`src/rtl/wb_stage_if.sv`:
```
// wb_stage_if: MEM/WB, divider and register-file signals of the writeback stage
interface wb_stage_if #(parameter int XLEN = 32, parameter int CNT_W = 64);
  logic [XLEN-1:0] mem_data_in, ALU_res_in, pc_in;
  logic [31:0] instr_in;
  logic [4:0] addr_rd_in;
  logic [1:0] WBSel_in;
  logic regWEn_in, trapReq_in, is_jalr_in, is_div_in;
  logic div_valid;
  logic [XLEN-1:0] div_result;
  logic div_ready;
  logic rf_we;
  logic [4:0] rf_waddr;
  logic [XLEN-1:0] rf_wdata;
  logic div_busy;
  logic [4:0] div_rd;
  logic div_err;
  logic trap_out;
  logic [XLEN-1:0] trap_pc;
  logic [CNT_W-1:0] instret;
  modport master (
    output mem_data_in, ALU_res_in, pc_in, instr_in, addr_rd_in, WBSel_in,
           regWEn_in, trapReq_in, is_jalr_in, is_div_in, div_valid, div_result,
    input  div_ready, rf_we, rf_waddr, rf_wdata, div_busy, div_rd, div_err,
           trap_out, trap_pc, instret
  );
  modport slave (
    input  mem_data_in, ALU_res_in, pc_in, instr_in, addr_rd_in, WBSel_in,
           regWEn_in, trapReq_in, is_jalr_in, is_div_in, div_valid, div_result,
    output div_ready, rf_we, rf_waddr, rf_wdata, div_busy, div_rd, div_err,
           trap_out, trap_pc, instret
  );
endinterface

```
`src/rtl/wb_stage.sv`:
```
// wb_stage: writeback mux, load formatting, late divide result path, retire count and traps
module wb_stage #(
  parameter int CNT_W = 64,
  parameter int XLEN  = 32
) (
  input logic clk,
  input logic reset,
  wb_stage_if.slave bus
);
  typedef enum logic [1:0] {IDLE, WAIT, HOLD} state_t;
  state_t state;
  logic valid, pw, div_issue;
  logic [2:0] f3;
  logic [7:0] lbyte;
  logic [15:0] lhalf;
  logic [XLEN-1:0] load, pc4, wdata, hold_buf;
  always_comb begin
    valid = bus.instr_in != 32'd0;
    pw = valid & bus.regWEn_in & !bus.trapReq_in & !bus.is_div_in;
    div_issue = valid & bus.is_div_in & bus.regWEn_in & !bus.trapReq_in;
    f3 = bus.instr_in[14:12];
    lbyte = bus.mem_data_in[{bus.ALU_res_in[1:0], 3'b000} +: 8];
    lhalf = bus.ALU_res_in[1] ? bus.mem_data_in[31:16] : bus.mem_data_in[15:0];
    load = f3 == 3'b000 ? {{(XLEN-8){lbyte[7]}}, lbyte} :
           f3 == 3'b100 ? {{(XLEN-8){1'b0}}, lbyte} :
           f3 == 3'b001 ? {{(XLEN-16){lhalf[15]}}, lhalf} :
           f3 == 3'b101 ? {{(XLEN-16){1'b0}}, lhalf} : bus.mem_data_in;
    pc4 = bus.pc_in + XLEN'(4);
    wdata = bus.is_jalr_in ? pc4 :
            bus.WBSel_in == 2'd0 ? load :
            bus.WBSel_in == 2'd2 ? pc4 : bus.ALU_res_in;
  end
  assign bus.div_ready = state == WAIT;
  assign bus.div_busy = state != IDLE;
  always_ff @(posedge clk) begin
    if (!reset) begin
      state <= IDLE;
      hold_buf <= '0;
      bus.rf_we <= 1'b0;
      bus.rf_waddr <= '0;
      bus.rf_wdata <= '0;
      bus.div_rd <= '0;
      bus.div_err <= 1'b0;
      bus.trap_out <= 1'b0;
      bus.trap_pc <= '0;
      bus.instret <= '0;
    end else begin
      // pipeline writes win the port; a divide result landing in a busy cycle waits in hold_buf
      bus.rf_we <= 1'b0;
      if (pw) begin
        bus.rf_we <= bus.addr_rd_in != 5'd0;
        bus.rf_waddr <= bus.addr_rd_in;
        bus.rf_wdata <= wdata;
      end else if (state == WAIT && bus.div_valid) begin
        bus.rf_we <= bus.div_rd != 5'd0;
        bus.rf_waddr <= bus.div_rd;
        bus.rf_wdata <= bus.div_result;
      end else if (state == HOLD) begin
        bus.rf_we <= bus.div_rd != 5'd0;
        bus.rf_waddr <= bus.div_rd;
        bus.rf_wdata <= hold_buf;
      end
      if (state == IDLE && div_issue) begin
        state <= WAIT;
        bus.div_rd <= bus.addr_rd_in;
      end else if (state == WAIT && bus.div_valid) begin
        state <= pw ? HOLD : IDLE;
        hold_buf <= bus.div_result;
      end else if (state == HOLD && !pw) begin
        state <= IDLE;
      end
      if (div_issue && state != IDLE) bus.div_err <= 1'b1;
      bus.trap_out <= valid & bus.trapReq_in;
      if (valid & bus.trapReq_in) bus.trap_pc <= bus.pc_in;
      if (valid & !bus.trapReq_in) bus.instret <= bus.instret + CNT_W'(1);
    end
  end
endmodule

```
`src/flat_wrapper.sv`:
```
// flat-port wrapper written by rule: the top's interface ports become plain ports
module wb_stage_flat 
#(
  parameter int CNT_W = 64,
  parameter int XLEN  = 32
)
  (clk, reset, bus_mem_data_in, bus_ALU_res_in, bus_pc_in, bus_instr_in, bus_addr_rd_in, bus_WBSel_in, bus_regWEn_in, bus_trapReq_in, bus_is_jalr_in, bus_is_div_in, bus_div_valid, bus_div_result, bus_div_ready, bus_rf_we, bus_rf_waddr, bus_rf_wdata, bus_div_busy, bus_div_rd, bus_div_err, bus_trap_out, bus_trap_pc, bus_instret);
  wb_stage_if #(.XLEN(XLEN), .CNT_W(CNT_W)) bus_i ();
  input logic clk;
  input logic reset;
  input wire logic [$bits(bus_i.mem_data_in)-1:0] bus_mem_data_in;
  input wire logic [$bits(bus_i.ALU_res_in)-1:0] bus_ALU_res_in;
  input wire logic [$bits(bus_i.pc_in)-1:0] bus_pc_in;
  input wire logic [$bits(bus_i.instr_in)-1:0] bus_instr_in;
  input wire logic [$bits(bus_i.addr_rd_in)-1:0] bus_addr_rd_in;
  input wire logic [$bits(bus_i.WBSel_in)-1:0] bus_WBSel_in;
  input wire logic [$bits(bus_i.regWEn_in)-1:0] bus_regWEn_in;
  input wire logic [$bits(bus_i.trapReq_in)-1:0] bus_trapReq_in;
  input wire logic [$bits(bus_i.is_jalr_in)-1:0] bus_is_jalr_in;
  input wire logic [$bits(bus_i.is_div_in)-1:0] bus_is_div_in;
  input wire logic [$bits(bus_i.div_valid)-1:0] bus_div_valid;
  input wire logic [$bits(bus_i.div_result)-1:0] bus_div_result;
  output wire logic [$bits(bus_i.div_ready)-1:0] bus_div_ready;
  output wire logic [$bits(bus_i.rf_we)-1:0] bus_rf_we;
  output wire logic [$bits(bus_i.rf_waddr)-1:0] bus_rf_waddr;
  output wire logic [$bits(bus_i.rf_wdata)-1:0] bus_rf_wdata;
  output wire logic [$bits(bus_i.div_busy)-1:0] bus_div_busy;
  output wire logic [$bits(bus_i.div_rd)-1:0] bus_div_rd;
  output wire logic [$bits(bus_i.div_err)-1:0] bus_div_err;
  output wire logic [$bits(bus_i.trap_out)-1:0] bus_trap_out;
  output wire logic [$bits(bus_i.trap_pc)-1:0] bus_trap_pc;
  output wire logic [$bits(bus_i.instret)-1:0] bus_instret;
  assign bus_i.mem_data_in = bus_mem_data_in;
  assign bus_i.ALU_res_in = bus_ALU_res_in;
  assign bus_i.pc_in = bus_pc_in;
  assign bus_i.instr_in = bus_instr_in;
  assign bus_i.addr_rd_in = bus_addr_rd_in;
  assign bus_i.WBSel_in = bus_WBSel_in;
  assign bus_i.regWEn_in = bus_regWEn_in;
  assign bus_i.trapReq_in = bus_trapReq_in;
  assign bus_i.is_jalr_in = bus_is_jalr_in;
  assign bus_i.is_div_in = bus_is_div_in;
  assign bus_i.div_valid = bus_div_valid;
  assign bus_i.div_result = bus_div_result;
  assign bus_div_ready = bus_i.div_ready;
  assign bus_rf_we = bus_i.rf_we;
  assign bus_rf_waddr = bus_i.rf_waddr;
  assign bus_rf_wdata = bus_i.rf_wdata;
  assign bus_div_busy = bus_i.div_busy;
  assign bus_div_rd = bus_i.div_rd;
  assign bus_div_err = bus_i.div_err;
  assign bus_trap_out = bus_i.trap_out;
  assign bus_trap_pc = bus_i.trap_pc;
  assign bus_instret = bus_i.instret;
  wb_stage #(.CNT_W(CNT_W), .XLEN(XLEN)) u_core (.clk(clk), .reset(reset), .bus(bus_i));
endmodule
```
`config.mk`:
```
export PLATFORM = ihp-sg13g2
export DESIGN_NAME = wb_stage_flat
export DESIGN_NICKNAME = d
export VERILOG_FILES = /design/src/rtl/wb_stage_if.sv /design/src/rtl/wb_stage.sv /design/src/flat_wrapper.sv
export SDC_FILE = /design/constraint.sdc
export NUM_CORES = 1
export LEC_CHECK = 0
export BUFFER_PORTS_ARGS = -buffer_cell sg13g2_buf_2
export CAP_MARGIN = 10
export CORE_ASPECT_RATIO = 1.25
export CORE_MARGIN = 22
export CORE_UTILIZATION = 58
export DETAILED_ROUTE_END_ITERATION = 8
export PLACE_DENSITY = 0.94
export SKIP_LAST_GASP = 1
export SYNTH_ARGS = -nofsm -noshare
export SYNTH_HDL_FRONTEND = slang
export SYNTH_SLANG_ARGS = --single-unit
```
`constraint.sdc`:
```
create_clock -name clk -period 3.75 [get_ports clk]
set_input_delay 0.5625 -clock clk [delete_from_list [all_inputs] [get_ports clk]]
set_output_delay 0.5625 -clock clk [all_outputs]
set_load 0.01 [all_outputs]
```
==> results.ini, run 1 <==
[sta]
slew_headroom = 0.801
rsz0062_at_grt = false
worst_slew_pin_slew_ns = 0.499
setup-tns-final_ns = 0
drv_fanout = 1
post-route-period-util = 0.634
finalSetupViolCount = 0
hold_violations = 0
fmax_ghz = 0.420
finalClockSkew_ns = 0.0110
fin_ws_ns = 1.37
whs_ns = 0.299
slew_viol_final = 0
fin_crit_ns = 2.38

[cts]
post-cts-setup-buffers = 0
clk_latency_ns = 0.38
clock_sinks = 175
cts_root_buf = buf_8
cts_max_level = 5
clk_pin_slew_ns = 0.03
hold_buffers = 0
cts-buffers-inserted = 49
post_cts_resized = 0
cts_max_path_buffers = 3
cts_tree = built

[pwr]
vdd_drop_max_mv = 2.76
switchingPower_mw = 0.885
clkPwrFrac = 0.388
comb_power_share = 0.082
p_seq_frac = 0.531
p_int_mw = 4.04
power.total_mw = 4.92
leakagePower_nw = 645
power_density_nw_per_um2 = 200
p_sw_frac = 0.180

[worst_setup_path]
reg2regPathDepth = 8
start_kind = flop
slowest_stage = nand4_1
worstSetupPathDepth = 8
cpLargestDelayFamily = simple AND/OR/NAND/NOR gates
r2r_setup_slack_ns = 1.37
crit_type = reg2reg
cp_cell_sequence = nand4_1, nor4_2, nand4_1, nor4_2, buf_1, buf_1, and4_1, mux2_1
critPathArrivalTime_ns = 2.63
cp.required_ns = 4.00
crit_fanout = 8
crit_path_end_kind = flop
cp.buffers_inverters = 2
cp_slowest_stage_delay_ns = 0.49

[grt]
grt_pass1_wl_um = 77300
grt_max_degree = 17
first_global_vias = 10353
grt_overflow_total = 0
antenna_found_initial = 0
grt_util_all_layers = 0.135

[placement]
place_area_um2 = 23000
dp_hpwl_um = 42300
dpl.cell_count = 1677
port_buffers = 316
gp_congestion = 0.614
dp_slack_ns = 1.15

[floorplan]
die_y_um = 246
tap_cells = 0
start_util = 0.585
io_pins = 317
die_w_um = 206
fp-row-count = 53
die_area_um2 = 50500
coreArea_um2 = 32300

[routing]
wl_metal4_um = 4540
vias = 10754
drt-pass1-iter-count = 6
wl_per_cell_um = 30.3
drt-metal2-wl_um = 27300
drt_iter0_drc = 948
routed_via_density = 6.18
wl_um = 52700
drt.antenna.violating_nets = 0
route.metal3.wl_um = 20800
drc = 0

[synth]
ys_warn_count = 1
ys_types = 33
syn_avg_cell_area_um2 = 16.0
synth_flop_cell = dfrbpq_1
syn_inst = 1185
synthTopCellsByArea = dfrbpq_1 (45%), mux2_1 (6.9%), a21oi_1 (4.3%)
yosysTopAreaCellShare = 0.453
synth_top_area_cell = dfrbpq_1
ys_seq_area_frac = 0.453
synth-seq-cells = 175
syn_area_um2 = 18900

[min_path]
worstHoldPathType = reg2reg
min_path_cells = 2

[layout]
fin_cells = 1741
n_antenna_cell = 0
nNetsFinal = 1902
syn_to_final_growth_pct = 30.1
drive_gt1_frac = 0.213
n_fill_cell = 1388
design_area_um2 = 24600
final_util = 0.762

[job]
max_cap_viol_count = 0

[run_status]
violations = max-fanout violations
status = finished with violations

-- worst min-delay path, delay by kind of cell (launching register included) --
| kind | cells | cell delay, ns |
|---|---|---|
| flip-flops | 1 | 0.18 |
| AO/OA/AOI/OAI | 1 | 0.05 |
| AND/OR/NAND/NOR | 1 | 0.03 |
-- per-layer routing --
layer   vias to the layer above  track usage  share of wire
Metal4                       13       0.0208          0.086
Metal1                     5260            -              -
Metal5                        -            0         0.0014
Metal3                      587        0.186           0.40
Metal2                     4894        0.354           0.52
-- area by class of cell --
class                   count  area (µm²)  share of cell area
clock buffers              49        1500              0.0611
clock inverters            15        81.6             0.00332
inverters                  33         180             0.00730
multi-input cells         872        9370               0.381
flip-flops and latches    175        8570               0.348
tie cells                 175        1270              0.0516
repair buffers            422        3640               0.148
-- power by group through the flow --
stage                     logic, mW  registers [mW]  clock network, mW
after floorplan               0.200            2.64                  0
after global placement        0.377            2.63                  0
after detailed placement      0.387            2.63                  0
after CTS                     0.392            2.61               1.92
after global routing          0.437            2.61               2.00
final                         0.402            2.61               1.91
-- registers in the layout, summed over array words and instances, names as in the netlist --
register             cells
u_core.bus.instret      64
u_core.bus.rf_wdata     32
u_core.bus.trap_pc      32
u_core.hold_buf         32
u_core.bus.div_rd        5
u_core.bus.rf_waddr      5
u_core.state             2
u_core.bus.div_err       1
u_core.bus.rf_we         1
u_core.bus.trap_out      1
-- cells by family after synthesis --
group           share of synthesized area
simple gates                        0.240
compound gates                      0.123
flops                               0.453
buf+inv                            0.0508
mux                                0.0872
xor+xnor                           0.0453
other cells                      0.000384
-- cells in the final DEF, fill, tap and decap left out --
master and instances:
nand2b_1 17, nor2_1 90, a21o_1 4, buf_1 106, nand4_1 33, tiehi 175
nor4_1 24, and4_1 11, a21oi_1 90, buf_8 33, and3_1 13, nand3b_1 2
nor3_1 22, or4_1 1, a22oi_1 21, nor3_2 1, or2_1 31, a221oi_1 39
nor2b_1 10, or3_1 5, buf_16 16, xnor2_1 45, mux2_1 72, dfrbpq_1 175
buf_2 316, nand3_1 70, and2_1 74, mux4_1 9, xor2_1 14, nor4_2 4
nand2_1 96, o21ai_1 74, inv_1 48
-- worst paths after layout --
check / start / endpoint
min reg2reg: u_core.bus.trap_pc[4]$_SDFFE_PN0P_ / u_core.bus.trap_pc[4]$_SDFFE_PN0P_
max: u_core.bus.instret[16]$_SDFFE_PN0P_ / u_core.bus.instret[40]$_SDFFE_PN0P_
min: u_core.bus.trap_pc[4]$_SDFFE_PN0P_ / u_core.bus.trap_pc[4]$_SDFFE_PN0P_
max reg2reg: u_core.bus.instret[16]$_SDFFE_PN0P_ / u_core.bus.instret[40]$_SDFFE_PN0P_
-- cell usage after synthesis, types with 39 or more instances --
cell      count
dfrbpq_1    175
buf_1       100
nand2_1      96
a21oi_1      90
nor2_1       90
and2_1       74
o21ai_1      74
mux2_1       72
nand3_1      70
xnor2_1      45
a221oi_1     39
No activity file was read; power rests on OpenSTA's default activity.
==> inputs of run 2 (changes only) <==
--- a/config.mk
+++ b/config.mk
@@ -9,9 +9,9 @@
 export CAP_MARGIN = 10
 export CORE_ASPECT_RATIO = 1.25
 export CORE_MARGIN = 22
-export CORE_UTILIZATION = 58
+export CORE_UTILIZATION = 49
 export DETAILED_ROUTE_END_ITERATION = 8
-export PLACE_DENSITY = 0.94
+export PLACE_DENSITY = 0.85
 export SKIP_LAST_GASP = 1
 export SYNTH_ARGS = -nofsm -noshare
 export SYNTH_HDL_FRONTEND = slang
==> constraint.sdc (replaced) <==
create_clock -name clk -period 2.1 [get_ports clk]
set_input_delay 0.315 -clock clk [delete_from_list [all_inputs] [get_ports clk]]
set_output_delay 0.315 -clock clk [all_outputs]
set_load 0.01 [all_outputs]
==> run 2 against run 1 <==
  * The flow still finishes with violations (max-fanout violations)
  * Die area grew 15%
  * Count of clock-buffer cells in the layout is the same
  * Global-route usage shrank 1.7 points
  * Setup slack lost 1.2 ns
  * Non-clock buffer count grew 28
  * Core utilization shrank 10 points
==> results.ini, run 2 (same netlist as run 1, synthesis figures left out) <==
[layout]
final_cell_mix = buf_2 (329), dfrbpq_1 (175), tiehi (175), buf_1 (118), nand2_1 (96)  ; was buf_2 (316), dfrbpq_1 (175), tiehi (175), buf_1 (106), nand2_1 (96)
fin_cells = 1769  ; was 1741
syn_to_final_growth_pct = 31.6  ; was 30.1%
drive_gt1_frac = 0.218  ; was 0.213
n_fill_cell = 1869  ; was 1388
multiInputGateArea_um2 = 9370  ; unchanged
n_antenna_cell = 0  ; unchanged
nNetsFinal = 1930  ; was 1902
final_common_cell = buf_2  ; unchanged
ff_latch_area_um2 = 8570  ; unchanged
largest-register = u_core.bus.instret  ; unchanged
largest_reg_flops = 64  ; unchanged

[sta]
finalSetupViolCount = 0  ; unchanged
drv_fanout = 1  ; unchanged
slew_headroom = 0.798  ; was 0.801
finalClockSkew_ns = 0.00673  ; was 0.0110 ns
rsz0062_at_grt = false  ; unchanged
hold_violations = 0  ; unchanged
fin_crit_ns = 1.89  ; was 2.38 ns
worst_slew_pin_slew_ns = 0.506  ; was 0.499 ns
slew_viol_final = 0  ; unchanged
fmax_ghz = 0.528  ; was 0.420 GHz
whs_ns = 0.141  ; was 0.299 ns
setup-tns-final_ns = 0  ; unchanged
post-route-period-util = 0.902  ; was 0.634

[worst_setup_path]
reg2regPathDepth = 9  ; was 8
crit_fanout = 5  ; was 8
regToRegEndpoint = u_core.bus.instret[53]$_SDFFE_PN0P_  ; was u_core.bus.instret[40]$_SDFFE_PN0P_
reg2reg_from = u_core.bus.instret[22]$_SDFFE_PN0P_  ; was u_core.bus.instret[16]$_SDFFE_PN0P_
crit_type = reg2reg  ; unchanged
start_kind = flop  ; unchanged
r2r_setup_slack_ns = 0.21  ; was 1.37 ns
crit_start = u_core.bus.instret[22]$_SDFFE_PN0P_  ; was u_core.bus.instret[16]$_SDFFE_PN0P_
critPathArrivalTime_ns = 2.14  ; was 2.63 ns
cp.required_ns = 2.35  ; was 4.00 ns
crit_path_end_kind = flop  ; unchanged

[routing]
drt-metal2-wl_um = 26900  ; was 27300 µm
wl_per_cell_um = 30.1  ; was 30.3 µm
drt.antenna.violating_nets = 0  ; unchanged
wl_um = 53200  ; was 52700 µm
routed_via_density = 6.05  ; was 6.18
vias = 10701  ; was 10754
wl_metal4_um = 3330  ; was 4540 µm
route.metal3.wl_um = 23000  ; was 20800 µm
drc = 0  ; unchanged
drt_iter0_drc = 1008  ; was 948
drt-pass1-iter-count = 5  ; was 6

[floorplan]
die_w_um = 220  ; was 206 µm
io_pins = 317  ; unchanged
tap_cells = 0  ; unchanged
coreArea_um2 = 37700  ; was 32300 µm²
die_area_um2 = 57900  ; was 50500 µm²
start_util = 0.501  ; was 0.585
fp-row-count = 57  ; was 53
die_y_um = 264  ; was 246 µm

[min_path]
min_to = u_core.bus.trap_pc[19]$_SDFFE_PN0P_  ; was u_core.bus.trap_pc[4]$_SDFFE_PN0P_
min_path_cells = 3  ; was 2
worstHoldPathType = in2reg  ; was reg2reg
min-delay-start = bus_pc_in[19]  ; was u_core.bus.trap_pc[4]$_SDFFE_PN0P_

[job]
max_cap_viol_count = 0  ; unchanged

[placement]
dpl.cell_count = 1700  ; was 1677
dp_hpwl_um = 43500  ; was 42300 µm
gp_congestion = 0.607  ; was 0.614
port_buffers = 316  ; unchanged

[cts]
clk_pin_slew_ns = 0.03  ; about the same
cts_root_buf = buf_8  ; unchanged
clock_sinks = 175  ; unchanged
cts-buffers-inserted = 49  ; unchanged
clk_latency_ns = 0.37  ; was 0.38 ns
cts_tree = built  ; unchanged
cts_max_path_buffers = 3  ; unchanged
cts_max_level = 5  ; unchanged

[grt]
grt_pass1_wl_um = 76700  ; was 77300 µm
grt_util_all_layers = 0.118  ; was 0.135
grt_max_degree = 17  ; unchanged
first_global_vias = 10371  ; was 10353
grt_overflow_total = 0  ; unchanged
antenna_found_initial = 0  ; unchanged

[run_status]
status = finished with violations  ; unchanged
violations = max-fanout violations  ; unchanged

[pwr]
vdd_drop_max_mv = 6.32  ; was 2.76 mV
leakagePower_nw = 956  ; was 645 nW
power_density_nw_per_um2 = 355  ; was 200 nW/µm²

## run 2: cell types whose count changed in the layout (fill, tap and decap cells not counted), sizes merged
cell  change
buf      +28
## run 2: area by class of cell
type	instances	area share
Sequential cell	175	0.344
Clock buffer	49	0.0604
Clock inverter	15	0.00328
Timing Repair Buffer	450	0.157
Inverter	33	0.00722
Multi-Input combinational cell	872	0.377
Tie cell	175	0.0510
## run 2: what timing repair did
| item | 4_1_cts | 5_1_grt |
|---|---|---|
| hold endpoints to repair | 0 | 0 |
| resized for setup | 0 | 0 |
| endpoints found under the setup margin | 0 | 9 |
| hold buffers | 0 | 0 |
| setup buffers | 0 | 5 |
## run 2: critical path, stage by stage, from the launching register on
cell,delay (ns)
dfrbpq_1,0.22
nand4_1,0.24
nor4_2,0.25
nand4_1,0.15
buf_2,0.12
nor4_2,0.18
buf_2,0.14
buf_1,0.12
and4_1,0.19
mux2_1,0.16
## run 2: report_power, final
group          internal [mW]  total (mW)  switching (mW)
clock network           2.28        3.44            1.16
logic                  0.307       0.724           0.417
registers               4.63        4.66          0.0317
total                   7.22        8.83            1.61
## run 2: how the worst max path moves through the flow
stage | endpoint | slack, ns
after floorplan | u_core.bus.instret[57]$_SDFFE_PN0P_ | 0.44
after global placement | u_core.bus.instret[43]$_SDFFE_PN0P_ | 0.24
after detailed placement | u_core.bus.instret[43]$_SDFFE_PN0P_ | 0.12
after CTS | u_core.bus.instret[43]$_SDFFE_PN0P_ | 0.11
after global routing | u_core.bus.instret[53]$_SDFFE_PN0P_ | 0.09
final | u_core.bus.instret[53]$_SDFFE_PN0P_ | 0.21
## run 2: metrics by stage
| step | area [µm²] | power (mW) | setup WS (ns) | util |
|---|---|---|---|---|
| floorplan | 20200 | 5.07 | 0.436 | - |
| CTS | 24900 | 8.84 | 0.111 | 0.658 |
| global route | 24900 | 9.07 | 0.0856 | 0.659 |
| detailed placement | 23300 | 5.41 | 0.116 | 0.616 |
| global placement | 23300 | 5.39 | 0.240 | 0.616 |
| finish | 24900 | 8.83 | 0.206 | 0.659 |
## run 2: layer usage
metal	track usage	vias up	part of all wire
Metal1	-	5312	-
Metal2	0.298	4907	0.51
Metal3	0.180	479	0.43
Metal4	0.00757	3	0.062
Metal5	0	-	0.00047
==> inputs of run 3 (changes only) <==
--- a/config.mk
+++ b/config.mk
@@ -5,10 +5,11 @@
 export SDC_FILE = /design/constraint.sdc
 export NUM_CORES = 1
 export LEC_CHECK = 0
+export ABC_AREA = 1
 export BUFFER_PORTS_ARGS = -buffer_cell sg13g2_buf_2
 export CAP_MARGIN = 10
 export CORE_ASPECT_RATIO = 1.25
-export CORE_MARGIN = 22
+export CORE_MARGIN = 24
 export CORE_UTILIZATION = 49
 export DETAILED_ROUTE_END_ITERATION = 8
 export PLACE_DENSITY = 0.85
==> run 3 against run 2 <==
  * The flow finishes with violations (max-fanout violations, negative setup slack)
  * Die area rose by 1.7%
  * Global-route usage up 0.64 points
  * Sequential power rose by 1%
  * Register-to-register slack lost 0.60 ns
  * Via count grew 14%
  * Clock power about the same
  * Wire length is 7.8% higher
  * Critical path type unchanged
==> results.ini, run 3 <==
[run_status]
status = finished with violations  ; unchanged
violations = max-fanout violations, negative setup slack  ; was max-fanout violations

[cts]
hold_buffers = 0  ; unchanged
clk_latency_ns = 0.37  ; about the same
cts-buffers-inserted = 49  ; unchanged
cts_tree = built  ; unchanged
cts_max_path_buffers = 3  ; unchanged
cts_root_buf = buf_8  ; unchanged
cts_max_level = 5  ; unchanged
clock_sinks = 175  ; unchanged
clk_pin_slew_ns = 0.03  ; about the same

[floorplan]
fp-row-count = 56  ; was 57
die_area_um2 = 58900  ; was 57900 µm²
io_pins = 317  ; unchanged
tap_cells = 0  ; unchanged
die_w_um = 222  ; was 220 µm
die_y_um = 265  ; was 264 µm
start_util = 0.504  ; was 0.501
coreArea_um2 = 36800  ; was 37700 µm²

[min_path]
worstHoldPathType = in2reg  ; unchanged
min_path_cells = 3  ; unchanged

[routing]
wl_metal4_um = 5860  ; was 3330 µm
vias = 12183  ; was 10701
drt.antenna.violating_nets = 0  ; unchanged
wl_per_cell_um = 27.1  ; was 30.1 µm
drc = 0  ; unchanged
routed_via_density = 5.74  ; was 6.05
drt-metal2-wl_um = 27100  ; was 26900 µm
drt-pass1-iter-count = 5  ; unchanged
drt_iter0_drc = 1093  ; was 1008
wl_um = 57400  ; was 53200 µm
route.metal3.wl_um = 24400  ; was 23000 µm

[layout]
n_fill_cell = 1724  ; was 1869
syn_to_final_growth_pct = 41.0  ; was 31.6%
largest_reg_flops = 64  ; unchanged
largest-register = u_core.bus.instret  ; unchanged
n_antenna_cell = 0  ; unchanged
final_cell_mix = buf_2 (335), buf_1 (260), inv_1 (190), tiehi (175), dfrbpq_1 (172)  ; was buf_2 (329), dfrbpq_1 (175), tiehi (175), buf_1 (118), nand2_1 (96)
drive_gt1_frac = 0.225  ; was 0.218
final_util = 0.711  ; was 0.659
ff_latch_area_um2 = 8580  ; was 8570 µm²
final_common_cell = buf_2  ; unchanged
multiInputGateArea_um2 = 8580  ; was 9370 µm²
fin_cells = 2121  ; was 1769
nNetsFinal = 2281  ; was 1930

[worst_setup_path]
cpLargestDelayFamily = simple AND/OR/NAND/NOR gates  ; unchanged
worstSetupPathDepth = 21  ; was 9
cp_cell_sequence = nand3_1, buf_2, nor2b_2, nand3_1, inv_1, nand4_1, buf_1, nor4_2, nor2b_2, nand3_1, nor2b_1, nand2_2, nor2_2, nand4_1, nor2_2, nand2_2, nor4_2, buf_1, nand4_1, nand2_1, nor2_2  ; was nand4_1, nor4_2, nand4_1, buf_2, nor4_2, buf_2, buf_1, and4_1, mux2_1
cp_slowest_stage_delay_ns = 0.19  ; was 0.25 ns
crit_fanout = 3  ; was 5
reg2regPathDepth = 21  ; was 9
cp.required_ns = 2.36  ; was 2.35 ns
crit_type = reg2reg  ; unchanged
crit_path_end_kind = flop  ; unchanged
critPathArrivalTime_ns = 2.75  ; was 2.14 ns
slowest_stage = nor4_2  ; unchanged
r2r_setup_slack_ns = -0.39  ; was 0.21 ns
start_kind = flop  ; unchanged
cp.buffers_inverters = 4  ; was 3

[synth]
synthTopCellsByCount = inv_1 (181), dfrbpq_1 (175), a21oi_1 (173)  ; was dfrbpq_1 (175), buf_1 (100), nand2_1 (96)
synth_flop_cell = dfrbpq_1  ; unchanged
synthMuxAreaShare = 0.00294  ; was 0.0872
yosysMostFrequentCell = inv_1  ; was dfrbpq_1
ys_types = 36  ; was 33
ys_warn_count = 1  ; unchanged
yosysTopAreaCellShare = 0.463  ; was 0.453
syn_avg_cell_area_um2 = 13.7  ; was 16.0 µm²
synth-simple-area-share = 0.238  ; was 0.240
ys_seq_area_frac = 0.463  ; was 0.453
synth_xor_area_frac = 0.00940  ; was 0.0453
syn_inst = 1357  ; was 1185
synth-compound-area-share = 0.198  ; was 0.123
synth_comb_area_leader = simple AND/OR/NAND/NOR gates  ; unchanged
synthTopCellsByArea = dfrbpq_1 (46%), a21oi_1 (8.5%), o21ai_1 (8.1%)  ; was dfrbpq_1 (45%), mux2_1 (6.9%), a21oi_1 (4.3%)
syn_area_um2 = 18500  ; was 18900 µm²
synth_top_area_cell = dfrbpq_1  ; unchanged
synth-seq-cells = 175  ; unchanged

[sta]
post-route-period-util = 1.19  ; was 0.902
fin_crit_ns = 2.49  ; was 1.89 ns
fmax_ghz = 0.401  ; was 0.528 GHz
worst_slew_pin_slew_ns = 0.356  ; was 0.506 ns
finalSetupViolCount = 29  ; was 0
slew_viol_final = 0  ; unchanged
setup-tns-final_ns = -6.30  ; was 0 ns
drv_fanout = 1  ; unchanged
finalClockSkew_ns = 0.00691  ; was 0.00673 ns
rsz0062_at_grt = true  ; was false
slew_headroom = 0.858  ; was 0.798
hold_violations = 0  ; unchanged
fin_ws_ns = -0.393  ; was 0.206 ns

[pwr]
vdd_drop_max_mv = 10.3  ; was 6.32 mV
leakagePower_nw = 841  ; was 956 nW
power_density_nw_per_um2 = 341  ; was 355 nW/µm²

[grt]
first_global_vias = 11503  ; was 10371
grt_util_all_layers = 0.124  ; was 0.118
grt_pass1_wl_um = 82600  ; was 76700 µm
grt_overflow_total = 0  ; unchanged
antenna_found_initial = 0  ; unchanged
grt_max_degree = 17  ; unchanged

[placement]
dp_hpwl_um = 45300  ; was 43500 µm
port_buffers = 316  ; unchanged
dpl.cell_count = 1997  ; was 1700
gp_congestion = 0.655  ; was 0.607

[job]
max_cap_viol_count = 0  ; unchanged

run 3: worst reg2reg max path: stages, from the launching register on:
cell      delay, ns
dfrbpq_2       0.18
nand3_1        0.12
buf_2          0.11
nor2b_2        0.07
nand3_1        0.13
inv_1          0.07
nand4_1        0.12
buf_1          0.12
nor4_2         0.14
nor2b_2        0.15
nand3_1        0.09
nor2b_1        0.15
nand2_2        0.09
nor2_2         0.07
nand4_1        0.14
nor2_2         0.09
nand2_2        0.08
nor4_2         0.19
buf_1          0.11
nand4_1        0.08
nand2_1        0.06
nor2_2         0.04
run 3: logic make-up after synthesis:
group,Yosys count
XOR/XNOR,12
flip-flops,175
AO/OA/AOI/OAI,388
other,1
multiplexers,3
buffers and inverters,261
AND/OR/NAND/NOR,517
run 3: final timing paths:
path                                      startpoint                                  end
setup / recovery  u_core.bus.instret[0]$_SDFFE_PN0P_  u_core.bus.instret[62]$_SDFFE_PN0P_
hold / removal                         bus_is_div_in         u_core.state[0]$_SDFFE_PN0P_
setup reg to reg  u_core.bus.instret[0]$_SDFFE_PN0P_  u_core.bus.instret[62]$_SDFFE_PN0P_
hold reg to reg   u_core.bus.trap_pc[3]$_SDFFE_PN0P_   u_core.bus.trap_pc[3]$_SDFFE_PN0P_
run 3: power breakdown:
part	internal (mW)	switching, mW
clock	2.29	1.12
combinational	0.308	0.477
sequential	4.67	0.0388
run 3: timing repair:
action,4_1_cts,5_1_grt
gates resized for setup,17,52
setup buffers,65,23
pin swaps,12,44
endpoints found under the setup margin,19,47
cloned,0,0
run 3: final cells by class:
| cell class | count | share of cell area |
|---|---|---|
| flip-flops and latches | 175 | 0.328 |
| repair buffers | 602 | 0.195 |
| clock inverters | 15 | 0.00312 |
| inverters | 184 | 0.0392 |
| clock buffers | 50 | 0.0578 |
| multi-input cells | 920 | 0.328 |
| tie cells | 175 | 0.0486 |
run 3: stage by stage:
stage | area, µm² | worst slack [ns] | power, mW | hold slack [ns]
floorplan | 19800 | -0.135 | 5.13 | 0.267
global placement | 23800 | -0.184 | 5.48 | 0.275
detailed placement | 23800 | -0.249 | 5.50 | 0.279
CTS | 25900 | -0.146 | 8.89 | 0.126
global route | 26100 | -0.554 | 9.15 | 0.123
finish | 26100 | -0.393 | 8.90 | 0.147
run 3: metal layers:
layer	part of all wire	track usage
Metal5	0.00047	0
Metal3	0.43	0.188
Metal2	0.47	0.309
Metal4	0.10	0.0145
